[src/rtl/ext_bus_arbiter.sv]
// Round-robin arbiter funnelling N request masters onto one external bus,
// with a per-transaction ack timeout and a saturating timed-out counter.
module ext_bus_arbiter #(
    parameter int N_MASTERS = 2,
    parameter int ADDR_W    = 16,
    parameter int DATA_W    = 32,
    parameter int TIMEOUT   = 255
) (
    input  logic                            i_clk,
    input  logic                            i_rst,
    input  logic [N_MASTERS-1:0]            i_m_stb,
    input  logic [N_MASTERS*ADDR_W-1:0]     i_m_addr,
    input  logic [N_MASTERS*(DATA_W/8)-1:0] i_m_we,
    input  logic [N_MASTERS*DATA_W-1:0]     i_m_dat_w,
    output logic [N_MASTERS-1:0]            o_m_ack,
    output logic                            o_m_err,
    output logic [DATA_W-1:0]               o_m_dat_r,
    output logic [ADDR_W-1:0]               o_ext_addr,
    output logic                            o_ext_stb,
    output logic [(DATA_W/8)-1:0]           o_ext_we,
    output logic [DATA_W-1:0]               o_ext_dat_w,
    input  logic                            i_ext_ack,
    input  logic [DATA_W-1:0]               i_ext_dat_r,
    output logic [7:0]                      o_timeout_cnt
);

    localparam int WE_W  = DATA_W / 8;
    localparam int GW    = (N_MASTERS > 1) ? $clog2(N_MASTERS) : 1;
    localparam int CNT_W = $clog2(TIMEOUT + 2);

    typedef enum logic [1:0] {
        IDLE,
        BUSY,
        DONE
    } state_t;

    state_t                 state_q, state_d;
    logic [GW-1:0]          last_grant_q, last_grant_d;
    logic [GW-1:0]          grant_q, grant_d;
    logic [CNT_W-1:0]       cycle_cnt_q, cycle_cnt_d;
    logic                   ext_stb_q, ext_stb_d;
    logic [ADDR_W-1:0]      ext_addr_q, ext_addr_d;
    logic [WE_W-1:0]        ext_we_q, ext_we_d;
    logic [DATA_W-1:0]      ext_dat_w_q, ext_dat_w_d;
    logic [N_MASTERS-1:0]   m_ack_q, m_ack_d;
    logic                   m_err_q, m_err_d;
    logic [DATA_W-1:0]      m_dat_r_q, m_dat_r_d;
    logic [7:0]             timeout_cnt_q, timeout_cnt_d;

    logic [GW-1:0]          rr_idx;
    logic [GW-1:0]          rr_pick;
    logic                   rr_found;
    logic [ADDR_W-1:0]      sel_addr;
    logic [WE_W-1:0]        sel_we;
    logic [DATA_W-1:0]      sel_dat;
    logic [N_MASTERS-1:0]   grant_oh;
    logic                   timed_out;

    // First requester found scanning upward from the master after the last grant.
    always_comb begin
        rr_found = 1'b0;
        rr_pick  = last_grant_q;
        rr_idx   = '0;
        for (int i = 1; i <= N_MASTERS; i++) begin
            rr_idx = GW'((int'(last_grant_q) + i) % N_MASTERS);
            if (!rr_found && i_m_stb[rr_idx]) begin
                rr_found = 1'b1;
                rr_pick  = rr_idx;
            end
        end
    end

    always_comb begin
        sel_addr = '0;
        sel_we   = '0;
        sel_dat  = '0;
        grant_oh = '0;
        for (int k = 0; k < N_MASTERS; k++) begin
            if (rr_pick == GW'(k)) begin
                sel_addr = i_m_addr[k*ADDR_W +: ADDR_W];
                sel_we   = i_m_we[k*WE_W +: WE_W];
                sel_dat  = i_m_dat_w[k*DATA_W +: DATA_W];
            end
            grant_oh[k] = (grant_q == GW'(k));
        end
    end

    assign timed_out = (TIMEOUT != 0) && (cycle_cnt_q == CNT_W'(TIMEOUT));

    // Ack is tested before the timeout so a late ack on the last allowed cycle still completes cleanly.
    always_comb begin
        state_d       = state_q;
        last_grant_d  = last_grant_q;
        grant_d       = grant_q;
        cycle_cnt_d   = cycle_cnt_q;
        ext_stb_d     = ext_stb_q;
        ext_addr_d    = ext_addr_q;
        ext_we_d      = ext_we_q;
        ext_dat_w_d   = ext_dat_w_q;
        m_ack_d       = '0;
        m_err_d       = 1'b0;
        m_dat_r_d     = m_dat_r_q;
        timeout_cnt_d = timeout_cnt_q;

        unique case (state_q)
            IDLE: begin
                if (rr_found) begin
                    grant_d     = rr_pick;
                    ext_stb_d   = 1'b1;
                    ext_addr_d  = sel_addr;
                    ext_we_d    = sel_we;
                    ext_dat_w_d = sel_dat;
                    cycle_cnt_d = CNT_W'(1);
                    state_d     = BUSY;
                end
            end
            BUSY: begin
                if (i_ext_ack) begin
                    ext_stb_d    = 1'b0;
                    m_ack_d      = grant_oh;
                    m_dat_r_d    = i_ext_dat_r;
                    last_grant_d = grant_q;
                    cycle_cnt_d  = '0;
                    state_d      = DONE;
                end else if (timed_out) begin
                    ext_stb_d    = 1'b0;
                    m_ack_d      = grant_oh;
                    m_err_d      = 1'b1;
                    m_dat_r_d    = '0;
                    last_grant_d = grant_q;
                    cycle_cnt_d  = '0;
                    state_d      = DONE;
                    if (timeout_cnt_q != 8'hFF) begin
                        timeout_cnt_d = timeout_cnt_q + 8'd1;
                    end
                end else begin
                    cycle_cnt_d = cycle_cnt_q + CNT_W'(1);
                end
            end
            DONE: begin
                state_d = IDLE;
            end
            default: begin
                state_d = IDLE;
            end
        endcase
    end

    always_ff @(posedge i_clk) begin
        if (i_rst) begin
            state_q       <= IDLE;
            last_grant_q  <= GW'(N_MASTERS - 1);
            grant_q       <= '0;
            cycle_cnt_q   <= '0;
            ext_stb_q     <= 1'b0;
            ext_addr_q    <= '0;
            ext_we_q      <= '0;
            ext_dat_w_q   <= '0;
            m_ack_q       <= '0;
            m_err_q       <= 1'b0;
            m_dat_r_q     <= '0;
            timeout_cnt_q <= '0;
        end else begin
            state_q       <= state_d;
            last_grant_q  <= last_grant_d;
            grant_q       <= grant_d;
            cycle_cnt_q   <= cycle_cnt_d;
            ext_stb_q     <= ext_stb_d;
            ext_addr_q    <= ext_addr_d;
            ext_we_q      <= ext_we_d;
            ext_dat_w_q   <= ext_dat_w_d;
            m_ack_q       <= m_ack_d;
            m_err_q       <= m_err_d;
            m_dat_r_q     <= m_dat_r_d;
            timeout_cnt_q <= timeout_cnt_d;
        end
    end

    assign o_m_ack       = m_ack_q;
    assign o_m_err       = m_err_q;
    assign o_m_dat_r     = m_dat_r_q;
    assign o_ext_stb     = ext_stb_q;
    assign o_ext_addr    = ext_addr_q;
    assign o_ext_we      = ext_we_q;
    assign o_ext_dat_w   = ext_dat_w_q;
    assign o_timeout_cnt = timeout_cnt_q;

endmodule

[config.mk]
export PLATFORM = asap7
export DESIGN_NAME = ext_bus_arbiter
export DESIGN_NICKNAME = d
export VERILOG_FILES = /design/src/rtl/ext_bus_arbiter.sv
export SDC_FILE = /design/constraint.sdc
export NUM_CORES = 1
export LEC_CHECK = 0
export ABC_AREA = 1
export BUFFER_PORTS_ARGS = -buffer_cell BUFx2_ASAP7_75t_R
export CAP_MARGIN = 10
export CORE_UTILIZATION = 50
export CORNER = TC
export CTS_CLUSTER_DIAMETER = 15
export DETAILED_ROUTE_END_ITERATION = 12
export PLACE_DENSITY = 0.88
export SYNTH_ARGS = -nofsm -noshare
export SYNTH_HDL_FRONTEND = slang
export SYNTH_SLANG_ARGS = --single-unit
[constraint.sdc]
# times in ps, capacitances in fF
create_clock -name i_clk -period 350 [get_ports i_clk]
set_clock_uncertainty 10 [all_clocks]
set_input_delay 35 -clock i_clk [delete_from_list [all_inputs] [get_ports i_clk]]
set_output_delay 35 -clock i_clk [all_outputs]
set_load 5 [all_outputs]
Yosys cells after proc, flatten, opt, wreduce, memory -nomap -nowiden
Cells that the tools add are included.

word-level totals
  bits in latches = 0
  bits in writable memories = 0
  ROM bits = 0
  output and inout port bits = 96
  memories = 0
  bits of input ports = 141
  bits in registers = 109
  word-level logic and storage cells = 69

cells by class
  shift-type cells = 0
  reduce and logical (&&, ||, !) cells = 13
  add/sub/neg operators = 4
  equality and inequality tests = 5
  multipliers = 0
  bitwise gates (word level) = 3
  div/mod/pow operators = 0
  $lt $le $gt $ge = 2
  mux-type cells = 30

operators with widths
  cell                                                 number
  two-way mux 32 bit                                   3
  two-way mux 9 bit                                    3
  case mux 9 bit (2 select lines)                      1
  two-way mux 16 bit                                   1
  two-way mux 1 bit                                    14
  two-way mux 2 bit                                    5
  adder 9 x 1 -> 9 bit (second input constant)         1
  == test 9 x 8 -> 1 bit (second input constant)       1
  adder 8 x 1 -> 8 bit (second input constant)         1
  != test 8 bit (second input constant)                1
  AND reduction 2 bit                                  4
  < comparator 1 x 2 -> 1 bit (second input constant)  2
  two-way mux 4 bit                                    1
  case mux 2 bit (2 select lines)                      1
  AND reduction 4 bit                                  1
  nonzero test 2 bit                                   2
  != test 3 bit (second input constant)                1
  inverter 1 bit                                       3
  AND reduction 3 bit                                  1
  OR reduction 3 bit                                   1
  adder 1 bit (second input constant)                  2
  == test 2 x 1 -> 1 bit (second input constant)       1
  zero test 2 bit                                      1
  != test 2 bit (second input constant)                1
  4 further kinds                                      4

Logic depth before layout (Yosys ltp)
Gate-level depths: netlist of run 1.

  depth after elaboration = 9
  mapped depth = 8
  gate-level depth less buffers = 8

Worst setup path after synthesis of run 1
Ideal clock, no wire load.

  path kind = register -> register
  start = reg timeout_cnt_q[0] (netlist: o_timeout_cnt[0])
  end = reg timeout_cnt_q[0] (netlist: o_timeout_cnt[0])
  cell stages (with the launch flop) = 7
  required time = 318.5 ps
  buffers on the path = 0
  setup slack = 100.6 ps
  arrival = 217.9 ps
  cells stage by stage = DFFHQNx1 NOR2x2 NAND3x1 NOR3x2 NOR2x2 NAND2x1 AOI21x1

on the way
  longest elaborated chain between the ends = 2
  elaborated cells on any way between the ends = 3

RTL lines
  what                                                                          RTL line  text
  from (decl)                                                                   48        logic [7:0] timeout_cnt_q, timeout_cnt_d;
  from (signal assigned)                                                        175       timeout_cnt_q <= timeout_cnt_d;
  parallel branches: the longest is 2 deep, another holds adder 8 x 1 -> 8 bit  --

Several ways; the timed one is not identified.
A chain may end at the register's enable or synchronous reset.

Worst setup path after layout of run 1
  start = reg state_q[1]
  end = reg ext_addr_q[12] (netlist: o_ext_addr[12])

on the way
  longest elaborated chain between the ends = 2

RTL lines
  what                           RTL line  text
  from (decl)                    37        state_t state_q, state_d;
  from (signal assigned)         164       state_q <= state_d;
  zero test 2 bit                105       unique case (state_q)
  AND reduction 2 bit (no line)  --
  to (signal assigned)           169       ext_addr_q <= ext_addr_d;
  to (decl)                      42        logic [ADDR_W-1:0] ext_addr_q, ext_addr_d;

Every way passes these cells.

==> metrics.md, run 1 <==
| Metric | Value |
|---|---|
| Antenna Cells | 0 |
| Synth Register Bits | 109 |
| Effective utilization at floorplan | 0.510 |
| Maximum clock rate | roughly 3.2 GHz |
| Syn Std Cell Area | between 80 and 90 um2 |
| Height of the die | between 10 and 15 um |
| Residual antenna-violating net count after detailed routing | 0 |
| Hold depth | 5 |
| CP Max Fanout | 54 |
| Data required time at the worst endpoint | between 400 and 500 ps |
| DRC | 0 |
| Critical path startpoint category | register |
| Post-route clock period utilization | 0.896 |
| Comb pwr share | 0.355 |
| Switching component of the power | roughly 0.00032 W |
| # nets final | 1192 |
| Final estimated routing congestion in global placement | 0.573 |
| Net switching fraction of the power | 0.313 |
| Final hold vios | 0 |
| Routed via count divided by cell count | a little over 6 |
| Synthesized netlist net count | about 840 |
| Number of ports placed on the die boundary | ~240 |
| Floorplan core area | ~160 um2 |
| Total leakage power | between 100 and 150 nW |
| TNS Setup | 0 ps |
| Synth Instances | 703 |
| Floorplan die area | 222 um2 |
| Critical hold path startpoint | i_ext_dat_r[5] |
| Number of fillers in the final layout | between 700 and 800 |
| RSZ-0062 raised after global routing | false |
| Final setup vio count | 0 |
| DPL Wire Length | 1300 um |
| Number of DRC violations after detailed-routing iteration 0 | between 100 and 150 |
| Proportion of power drawn by the clock network | 0.234 |
| Post-CTS repair timing setup buffer count | 0 |
| Port buffer count | about 240 |
| Worst Hold Path EP | o_m_dat_r[5] |
| First-pass GRT wire length | about 3200 um |
| DRT Pass-1 Iters | 4 |
| Area leader, netlist | DFFHQNx1_ASAP7_75t_R |
| Share of layout cells above drive strength 1 | 0.560 |
| Wire length on M4 | around 280 um |
| Detailed-route via count | between 7000 and 8000 |
| Total wire length | between 2000 and 2500 um |
| Sequential cell area fraction in the yosys report | 0.382 |
| Final critical delay including setup and external delays | roughly 310 ps |
| Reg-to-Reg Start | state_q[1] |
| CTS tree | done |
| Post-synth top area share | 0.382 |
| Wire length on M2 | 681 um |
| Growth of design area from synthesis to finish | 35.5% |
| Avg WL per Cell | approximately 1.8 um |
| Number of cells on the worst reg-to-reg path | 6 |
| Std-Cell Rows | 47 |
| Maximum clock path buffer count | 2 |
| Largest net degree at the start of global routing | between 60 and 70 |
| Min-Delay Path Class | input port to register |
| Later-pin clock latency in the skew report | 67 ps |
| Relative contribution of sequential cells to total power | 0.411 |
| Cell at the root of the clock tree | BUFx4_ASAP7_75t_R |
| Total routing resource utilization after global routing | 0.111 |
| Pins over their slew limit | 0 |
| Worst r2r dst | o_ext_addr[12] |
| Remaining global-route overflow | 0 |
| Nature of the critical path endpoint | register |
| Clock tree sinks | between 100 and 150 |
| Yosys warning total | 1 |
| Vias in the first global route | just under 7000 |
| DR WL M3 | between 900 and 1000 um |
| Mean post-synth cell area | about 0.12 um2 |
| Internal power of the cells | around 0.00071 W |
| Unique cell type count in the Yosys netlist | 27 |
| Power density over the cells | slightly above 9000 nW/um2 |
| Register-to-register setup slack | between 30 and 40 ps |
| Clock-pin slew on the worst setup and hold paths | between 30 and 40 ps |
| Worst setup path startpoint | state_q[1] |
| Status | finished clean |
| CTS buffer count | 9 |
| CTS H-Tree Depth | 3 |
| Critical Setup Path Class | register to register |
| Arrival time of data at the critical path endpoint | 369 ps |
| Slew Limit Headroom | 0.334 |
| Slew of the pin with the lowest slew margin | approximately 210 ps |
| Total chip power | a little over 0.001 W |
| Worst ir drop on vdd | 3500 uV |
| Dominant cells by area after synthesis | DFFHQNx1_ASAP7_75t_R (38%), OA21x2_ASAP7_75t_R (14%), INVx1_ASAP7_75t_R (7.5%) |
| Die boundary width | about 15 um |
| Max-capacitance violation count | 0 |
cell type report:
type	instances	area [um2]	share of cell area
flip-flops and latches	109	31.8	0.282
clock buffers	14	2.14	0.0190
inverters	147	6.53	0.0580
multi-input cells	402	41.1	0.365
repair buffers	382	28.2	0.250
clock inverters	1	0.0729	0.000647
well taps	94	2.74	0.0243
worst max path at each step:
stage | endpoint | slack, ps | depth (start not counted)
finish | o_ext_addr[12] | 36 | 6
global route | o_ext_dat_w[26] | 40 | 6
global placement | grant_q | 76 | 5
detailed placement | grant_q | 74 | 5
CTS | o_ext_dat_w[26] | 61 | 6
floorplan | o_timeout_cnt[0] | 101 | 6
stage by stage:
| step | setup WS, ps | hold slack [ps] | cells | util | cell area [um2] |
|---|---|---|---|---|---|
| after floorplan | 101 | 42.6 | 703 | - | 83.1 |
| after global placement | 75.6 | 44.2 | 995 | 0.615 | 100 |
| after detailed placement | 74.4 | 44.4 | 995 | 0.615 | 100 |
| after CTS | 60.6 | 0.915 | 1148 | 0.690 | 113 |
| after global routing | 40.1 | 0.394 | 1149 | 0.690 | 113 |
| final | 36.5 | 3.46 | 1149 | 0.690 | 113 |
power groups by stage:
stage	logic (W)	registers, W	clock network (W)
final	0.000367	0.000425	0.000242
after global routing	0.000381	0.000427	0.000255
after CTS	0.000362	0.000425	0.000246
after detailed placement	0.000321	0.000441	0
after global placement	0.000320	0.000440	0
after floorplan	0.000254	0.000440	0
per-layer routing:
metal  vias to the layer above  global-route usage
M1                        2907                   -
M2                        3580               0.219
M3                         511               0.215
M4                         135              0.0610
M5                           2              0.0534
M6                           0                   0
M7                           -                   0
cells in the mapped netlist, drive strengths merged:
cell / count
NOR2: 26
AOI21: 45
OR2: 2
OAI21: 42
DFFHQN: 109
INV: 147
NAND3: 2
NOR3: 2
XNOR2: 1
OR3: 33
AND3: 4
OA21: 112
NAND2: 16
BUF: 45
XOR2: 8
AO21: 54
AND2: 55
flip-flops by register name (all words and copies together), names as in the netlist, 2 cells and up:
name	flops
cycle_cnt_q	9
o_ext_addr	16
o_ext_dat_w	32
o_ext_we	4
o_m_ack	2
o_m_dat_r	32
o_timeout_cnt	8
state_q	2
cell usage in the layout (no fill, tap or decap), types with 2 or more instances in the layout:
master                count
BUFx4_ASAP7_75t_R         9
OR3x1_ASAP7_75t_R        33
BUFx2_ASAP7_75t_R       377
BUFx6f_ASAP7_75t_R        4
AO21x1_ASAP7_75t_R       54
NAND2x1_ASAP7_75t_R      13
BUFx24_ASAP7_75t_R        2
OA21x2_ASAP7_75t_R      112
OAI21x1_ASAP7_75t_R      42
OR2x2_ASAP7_75t_R         2
NOR2x2_ASAP7_75t_R        5
DFFHQNx1_ASAP7_75t_R    109
BUFx3_ASAP7_75t_R         3
NAND2x2_ASAP7_75t_R       3
AND2x2_ASAP7_75t_R       55
AND3x1_ASAP7_75t_R        3
XOR2x2_ASAP7_75t_R        8
AOI21x1_ASAP7_75t_R      45
NOR2x1_ASAP7_75t_R       21
INVx2_ASAP7_75t_R         4
INVx1_ASAP7_75t_R       142
kinds of logic (layout without fill, tap and decap cells):
family / Yosys count / in the layout / share of synthesized area
buffers and inverters: 192 / 544 / 0.123
XOR/XNOR: 9 / 9 / 0.0174
flip-flops: 109 / 109 / 0.382
AO/OA/AOI/OAI: 253 / 253 / 0.316
AND/OR/NAND/NOR: 140 / 140 / 0.161
worst max-delay path, stage by stage, from the launching register on:
cell                  delay, ps
DFFHQNx1_ASAP7_75t_R         66
INVx1_ASAP7_75t_R            19
OR3x1_ASAP7_75t_R            41
BUFx3_ASAP7_75t_R            46
AO21x1_ASAP7_75t_R           45
OA21x2_ASAP7_75t_R           24
BUFx2_ASAP7_75t_R            18
repair_timing:
action,CTS,global route
gates resized for setup,0,0
endpoints found under the hold margin,90,1
hold buffers,138,1
Note: power is estimated with default switching activity, not from simulation.
==> run 2, diff against run 1 <==
Settings changed: HOLD_SLACK_MARGIN set to 12.0.
==> run 2 against run 1 <==
  * Worst hold slack better by 12 ps
  * Register-to-register slack better by 12 ps
  * Combinational power up 9.0%
  * Critical path depth unchanged
  * Global-route usage up 0.97 points
==> metrics.md, run 2 (synthesis gave the netlist of run 1 again) <==
| Metric | Value |
|---|---|
| Largest net degree at the start of global routing | 67 (unchanged) |
| Residual antenna-violating net count after detailed routing | 0 (unchanged) |
| Status | finished clean |
| Number of DRC violations after detailed-routing iteration 0 | 172 (+38%) |
| Final estimated routing congestion in global placement | 0.573 (unchanged) |
| Critical path startpoint category | register |
| DRC | 0 (unchanged) |
| Port buffer count | 236 (unchanged) |
| Nature of the critical path endpoint | register |
| DRT Pass-1 Iters | 5 (+1) |
| Total wire length | 2410 um (+19%) |
| Floorplan die area | 222 um2 (unchanged) |
| Antenna Cells | 0 (unchanged) |
| CTS tree | done |
| # nets final | 1327 (+11%) |
| CTS hold repair buffers | 204 (+48%) |
| Die boundary width | 14.9 um (unchanged) |
| Vias in the first global route | 7362 (+6.0%) |
| Share of layout cells above drive strength 1 | 0.610 (+0.0499) |
| Detailed-route via count | 8047 (+13%) |
| Relative contribution of sequential cells to total power | 0.398 (-0.013) |
| Commonest non-fill, non-tap cell in the layout | BUFx2_ASAP7_75t_R |
| Post-cts resize count | 0 (unchanged) |
| RSZ-0062 raised after global routing | false |
| DPL Wire Length | 1300 um (unchanged) |
| Clock tree sinks | 109 (unchanged) |
| Critical hold path startpoint | i_m_addr[28] |
| Worst setup path startpoint | state_q[1] |
| Later-pin clock latency in the skew report | 67 ps (about the same) |
| Post-route clock period utilization | 0.862 (-0.0334) |
| Min-Delay Path Class | input port to register |
| Slew of the pin with the lowest slew margin | 212 ps (-1.09 ps) |
| Final hold vios | 0 (unchanged) |
| CTS buffer count | 9 (unchanged) |
| Total leakage power | 111 nW (+9.0%) |
| Height of the die | 14.9 um (unchanged) |
| Arrival time of data at the critical path endpoint | 359 ps (-11 ps) |
| Reg-to-Reg Start | state_q[1] |
| Post-CTS repair timing setup buffer count | 0 (unchanged) |
| Pins over their slew limit | 0 (unchanged) |
| Proportion of power drawn by the clock network | 0.228 (-0.006) |
| Maximum clock rate | 3.31 GHz (+3.9%) |
| CP Max Fanout | 54 (unchanged) |
| Growth of design area from synthesis to finish | 47.3% |
| Critical Setup Path Class | register to register |
| Maximum clock path buffer count | 2 (unchanged) |
| Total routing resource utilization after global routing | 0.121 (+0.00970) |
| Avg WL per Cell | 1.88 um (+6.4%) |
| Switching component of the power | 0.000340 W (+5.2%) |
| Std-Cell Rows | 47 (unchanged) |
| First-pass GRT wire length | 3500 um (+8.3%) |
| Number of fillers in the final layout | 634 (-16%) |
| Clock-pin slew on the worst setup and hold paths | 30 ps (about the same) |
| Power density over the cells | 8740 nW/um2 (-4.9%) |
| Number of ports placed on the die boundary | 237 (unchanged) |
| Data required time at the worst endpoint | 407 ps (about the same) |
| Worst hold slack | 15.9 ps (+12.5 ps) |
| CTS H-Tree Depth | 3 (unchanged) |
| Effective utilization at floorplan | 0.510 (unchanged) |
| Setup slack after placement | 74.4 ps (unchanged) |
| Comb pwr share | 0.374 (+0.019) |
| Remaining global-route overflow | 0 (unchanged) |
| Max-capacitance violation count | 0 (unchanged) |
| Routed via count divided by cell count | 6.27 (+0.92%) |
| Net switching fraction of the power | 0.318 (+0.00533) |
| Commonest cells after routing, fill and taps aside | BUFx2_ASAP7_75t_R (512), INVx1_ASAP7_75t_R (142), OA21x2_ASAP7_75t_R (112) |
| Worst ir drop on vdd | 3820 uV (+9.2%) |
| Floorplan core area | 163 um2 (unchanged) |
| Final setup vio count | 0 (unchanged) |
| Cell at the root of the clock tree | BUFx4_ASAP7_75t_R |
| TNS Setup | 0 ps (unchanged) |
| Slew Limit Headroom | 0.338 (+0.00341) |
| Final critical delay including setup and external delays | 302 ps (-11.7 ps) |
| Setup slack of the critical path after layout | 48.2 ps (+11.7 ps) |
| Internal power of the cells | 0.000729 W (+2.6%) |
## run 2: cell count changes in the layout (fill, tap and decap cells not counted), sizes merged
cell	change
BUF	+135
## run 2: final cells by class
cell class              instances  area (um2)  area share
clock inverters                 1      0.0729    0.000595
flip-flops and latches        109        31.8       0.260
clock buffers                  14        2.14      0.0175
multi-input cells             402        41.1       0.336
well taps                      94        2.74      0.0224
inverters                     147        6.53      0.0534
repair buffers                517        38.0       0.311
## run 2: routing by layer
metal / global-route usage / up-vias / routed length, um
M1: - / 3177 / -
M2: 0.233 / 4031 / 783
M3: 0.244 / 699 / 1180
M4: 0.0638 / 140 / 315
M5: 0.0510 / 0 / 130
M6: 0 / 0 / 0
M7: 0 / - / 0
## run 2: worst paths after layout
path	to	slack, ps	cells after the start
hold reg to reg	cycle_cnt_q[7]	44	1
setup reg to reg	o_ext_addr[2]	48	6
setup / recovery	o_ext_addr[2]	48	6
hold / removal	o_ext_addr[12]	16	4
## run 2: stage by stage
stage                     instance area [um2]  total power, W   util  instances
after floorplan                          83.1        0.000694      -        703
after global placement                    100        0.000760  0.615        995
after detailed placement                  100        0.000762  0.615        995
after CTS                                 117         0.00104  0.719       1214
after global routing                      122         0.00109  0.751       1284
final                                     122         0.00107  0.751       1284
## run 2: critical path, stage by stage (launching register included)
cell,delay (ps)
DFFHQNx1_ASAP7_75t_R,66
INVx1_ASAP7_75t_R,18
OR3x1_ASAP7_75t_R,41
BUFx3_ASAP7_75t_R,59
AO21x1_ASAP7_75t_R,43
OA21x2_ASAP7_75t_R,26
BUFx2_ASAP7_75t_R,19
## run 2: power by group through the flow
stage | combinational [W] | clock [W] | sequential (W)
after floorplan | 0.000254 | 0 | 0.000440
after global placement | 0.000320 | 0 | 0.000440
after detailed placement | 0.000321 | 0 | 0.000441
after CTS | 0.000372 | 0.000246 | 0.000425
after global routing | 0.000413 | 0.000255 | 0.000427
final | 0.000400 | 0.000244 | 0.000426
==> run 3, diff against run 2 <==
Settings changed: CELL_PAD_IN_SITES_DETAIL_PLACEMENT set to 2, CELL_PAD_IN_SITES_GLOBAL_PLACEMENT set to 2, CORE_UTILIZATION 50 to 33, PLACE_DENSITY 0.88 to 0.95.
==> run 3 against run 2 <==
  * Sequential power up 0.9%
  * Clock power increased by 6%
  * Sequential cell count stayed put
  * Non-clock buffer count grew 3
  * Maximum frequency is 3.3% lower
  * Final cell count up 2.0%
  * Critical endpoint is now o_ext_dat_w[6]
  * Largest cell class unchanged
  * Highest routed layer unchanged
==> metrics.md, run 3 (synthesis gave the netlist of run 1 again) <==
| Metric | Value |
|---|---|
| Commonest cells after routing, fill and taps aside | BUFx2_ASAP7_75t_R (512), INVx1_ASAP7_75t_R (142), OA21x2_ASAP7_75t_R (112) |
| Final critical delay including setup and external delays | 312 ps (+10.2 ps) |
| CTS buffer count | 9 (unchanged) |
| Routed via count divided by cell count | 6.41 (+2.2%) |
| Final hold vios | 0 (unchanged) |
| Die boundary width | 17.9 um (+20%) |
| Slew Limit Headroom | 0.439 (+0.101) |
| Number of ports placed on the die boundary | 237 (unchanged) |
| Comb pwr share | 0.377 (+0.003) |
| Power density over the cells | 8940 nW/um2 (+2.4%) |
| Final Instance Count excl. Fillers | 1310 (+2.0%) |
| Std-Cell Rows | 58 (+23%) |
| CTS H-Tree Depth | 3 (unchanged) |
| Data required time at the worst endpoint | 408 ps (about the same) |
| DPL Wire Length | 1690 um (+30%) |
| CP Max Fanout | 54 (unchanged) |
| Relative contribution of sequential cells to total power | 0.389 (-0.009) |
| Later-pin clock latency in the skew report | 69 ps (+2 ps) |
| Status | finished clean |
| Residual antenna-violating net count after detailed routing | 0 (unchanged) |
| Final estimated routing congestion in global placement | 0.554 (-3.2%) |
| Switching component of the power | 0.000365 W (+7.2%) |
| DRC | 0 (unchanged) |
| DRT Pass-1 Iters | 3 (-2) |
| Post-cts resize count | 0 (unchanged) |
| Net switching fraction of the power | 0.330 (+0.0120) |
| Internal power of the cells | 0.000740 W (+1.4%) |
| Floorplan die area | 319 um2 (+44%) |
| Antenna Cells | 0 (unchanged) |
| Cell count after placement | 1020 (+2.5%) |
| Final setup vio count | 0 (unchanged) |
| Arrival time of data at the critical path endpoint | 370 ps (+11 ps) |
| Pins over their slew limit | 0 (unchanged) |
| Worst hold slack | 15.6 ps (-0.288 ps) |
| RSZ-0062 raised after global routing | false |
| Nature of the critical path endpoint | register |
| Share of layout cells above drive strength 1 | 0.611 (+0.00131) |
| Remaining global-route overflow | 0 (unchanged) |
| Slew of the pin with the lowest slew margin | 180 ps (-32.3 ps) |
| Avg WL per Cell | 2.66 um (+42%) |
| # nets final | 1330 (+0.23%) |
| Maximum clock rate | 3.21 GHz (-3.3%) |
| Total chip power | 0.00110 W (+3.3%) |
| Proportion of power drawn by the clock network | 0.234 (+0.006) |
| Floorplan core area | 248 um2 (+52%) |
| CTS tree | done |
| Clock tree sinks | 109 (unchanged) |
| Post-route clock period utilization | 0.891 (+0.0291) |
| First-pass GRT wire length | 4680 um (+34%) |
| Min-Delay Path Class | input port to register |
| Total wire length | 3480 um (+44%) |
| Vias in the first global route | 8307 (+13%) |
| Number of fillers in the final layout | 1847 (+190%) |
| Commonest non-fill, non-tap cell in the layout | BUFx2_ASAP7_75t_R |
| Effective utilization at floorplan | 0.335 (-0.174) |
| Maximum clock path buffer count | 2 (unchanged) |
| Number of DRC violations after detailed-routing iteration 0 | 126 (-27%) |
| Detailed-route via count | 8393 (+4.3%) |
| Post-CTS repair timing setup buffer count | 0 (unchanged) |
| Cell at the root of the clock tree | BUFx4_ASAP7_75t_R |
| Clock-pin slew on the worst setup and hold paths | 31 ps (about the same) |
| CTS hold repair buffers | 208 (+2.0%) |
| Max-capacitance violation count | 0 (unchanged) |
| Growth of design area from synthesis to finish | 48.6% |
| Critical Setup Path Class | register to register |
| Height of the die | 17.9 um (+20%) |
| TNS Setup | 0 ps (unchanged) |
| Port buffer count | 236 (unchanged) |
| Total routing resource utilization after global routing | 0.117 (-0.00449) |
| Largest net degree at the start of global routing | 67 (unchanged) |
| Worst ir drop on vdd | 2870 uV (-25%) |
| Crit-path slowest cell | DFFHQNx1_ASAP7_75t_R |
| Cells along the critical path | INVx1 > OR3x1 > BUFx3 > AO21x1 > OA21x2 > BUFx2 |
| Crit-path max cell delay | 67 ps (about the same) |
| Critical path startpoint category | register |
| Total leakage power | 112 nW (+0.55%) |
==> run 3: cell types whose count changed in the layout (fill, tap and decap cells not counted), sizes merged <==
cell | before | now
INV | 148 | 147
BUF | 531 | 536
==> run 3: power groups by stage <==
| stage | clock [W] | combinational, W | sequential (W) |
|---|---|---|---|
| 2_1_floorplan | 0 | 0.000254 | 0.000440 |
| 3_3_place_gp | 0 | 0.000326 | 0.000441 |
| 3_5_place_dp | 0 | 0.000330 | 0.000441 |
| 4_1_cts | 0.000264 | 0.000382 | 0.000425 |
| 5_1_grt | 0.000271 | 0.000430 | 0.000431 |
| 6_report | 0.000259 | 0.000416 | 0.000430 |
==> run 3: path summary, 6_finish.rpt <==
kind	startpoint	endpoint	slack (ps)	cells past startpoint
worst max-delay path	state_q[1]	o_ext_dat_w[6]	38	6
worst max register to register	state_q[1]	o_ext_dat_w[6]	38	6
worst min register to register	cycle_cnt_q[7]	cycle_cnt_q[7]	44	1
worst min-delay path	i_m_dat_w[47]	o_ext_dat_w[15]	16	4
==> run 3: routing by layer <==
layer	track usage	vias up	wire, um
M4	0.0615	114	348
M5	0.0284	0	117
M1	-	3184	-
M3	0.252	501	1760
M7	0	-	0
M2	0.224	4594	1260
M6	0	0	0
==> run 3: metrics by stage <==
step,utilization,area [um2],setup slack [ps]
2_1_floorplan,-,83.1,101
3_3_place_gp,0.408,101,69.4
3_5_place_dp,0.408,101,65.8
4_1_cts,0.479,119,55.9
5_1_grt,0.498,123,31.2
6_report,0.498,123,38.0
==> run 3: worst max-delay path, delay by kind of cell, from the launching register on <==
kind	cells	cell delay, ps
compound gates	2	66
flops	1	67
simple gates	1	44
buf+inv	3	105
==> run 3: cell type report <==
class	instances	area, um2	area share
multi-input cells	402	41.1	0.333
clock buffers	16	2.38	0.0192
well taps	116	3.38	0.0274
repair buffers	520	38.3	0.310
inverters	147	6.53	0.0529
flip-flops and latches	109	31.8	0.257
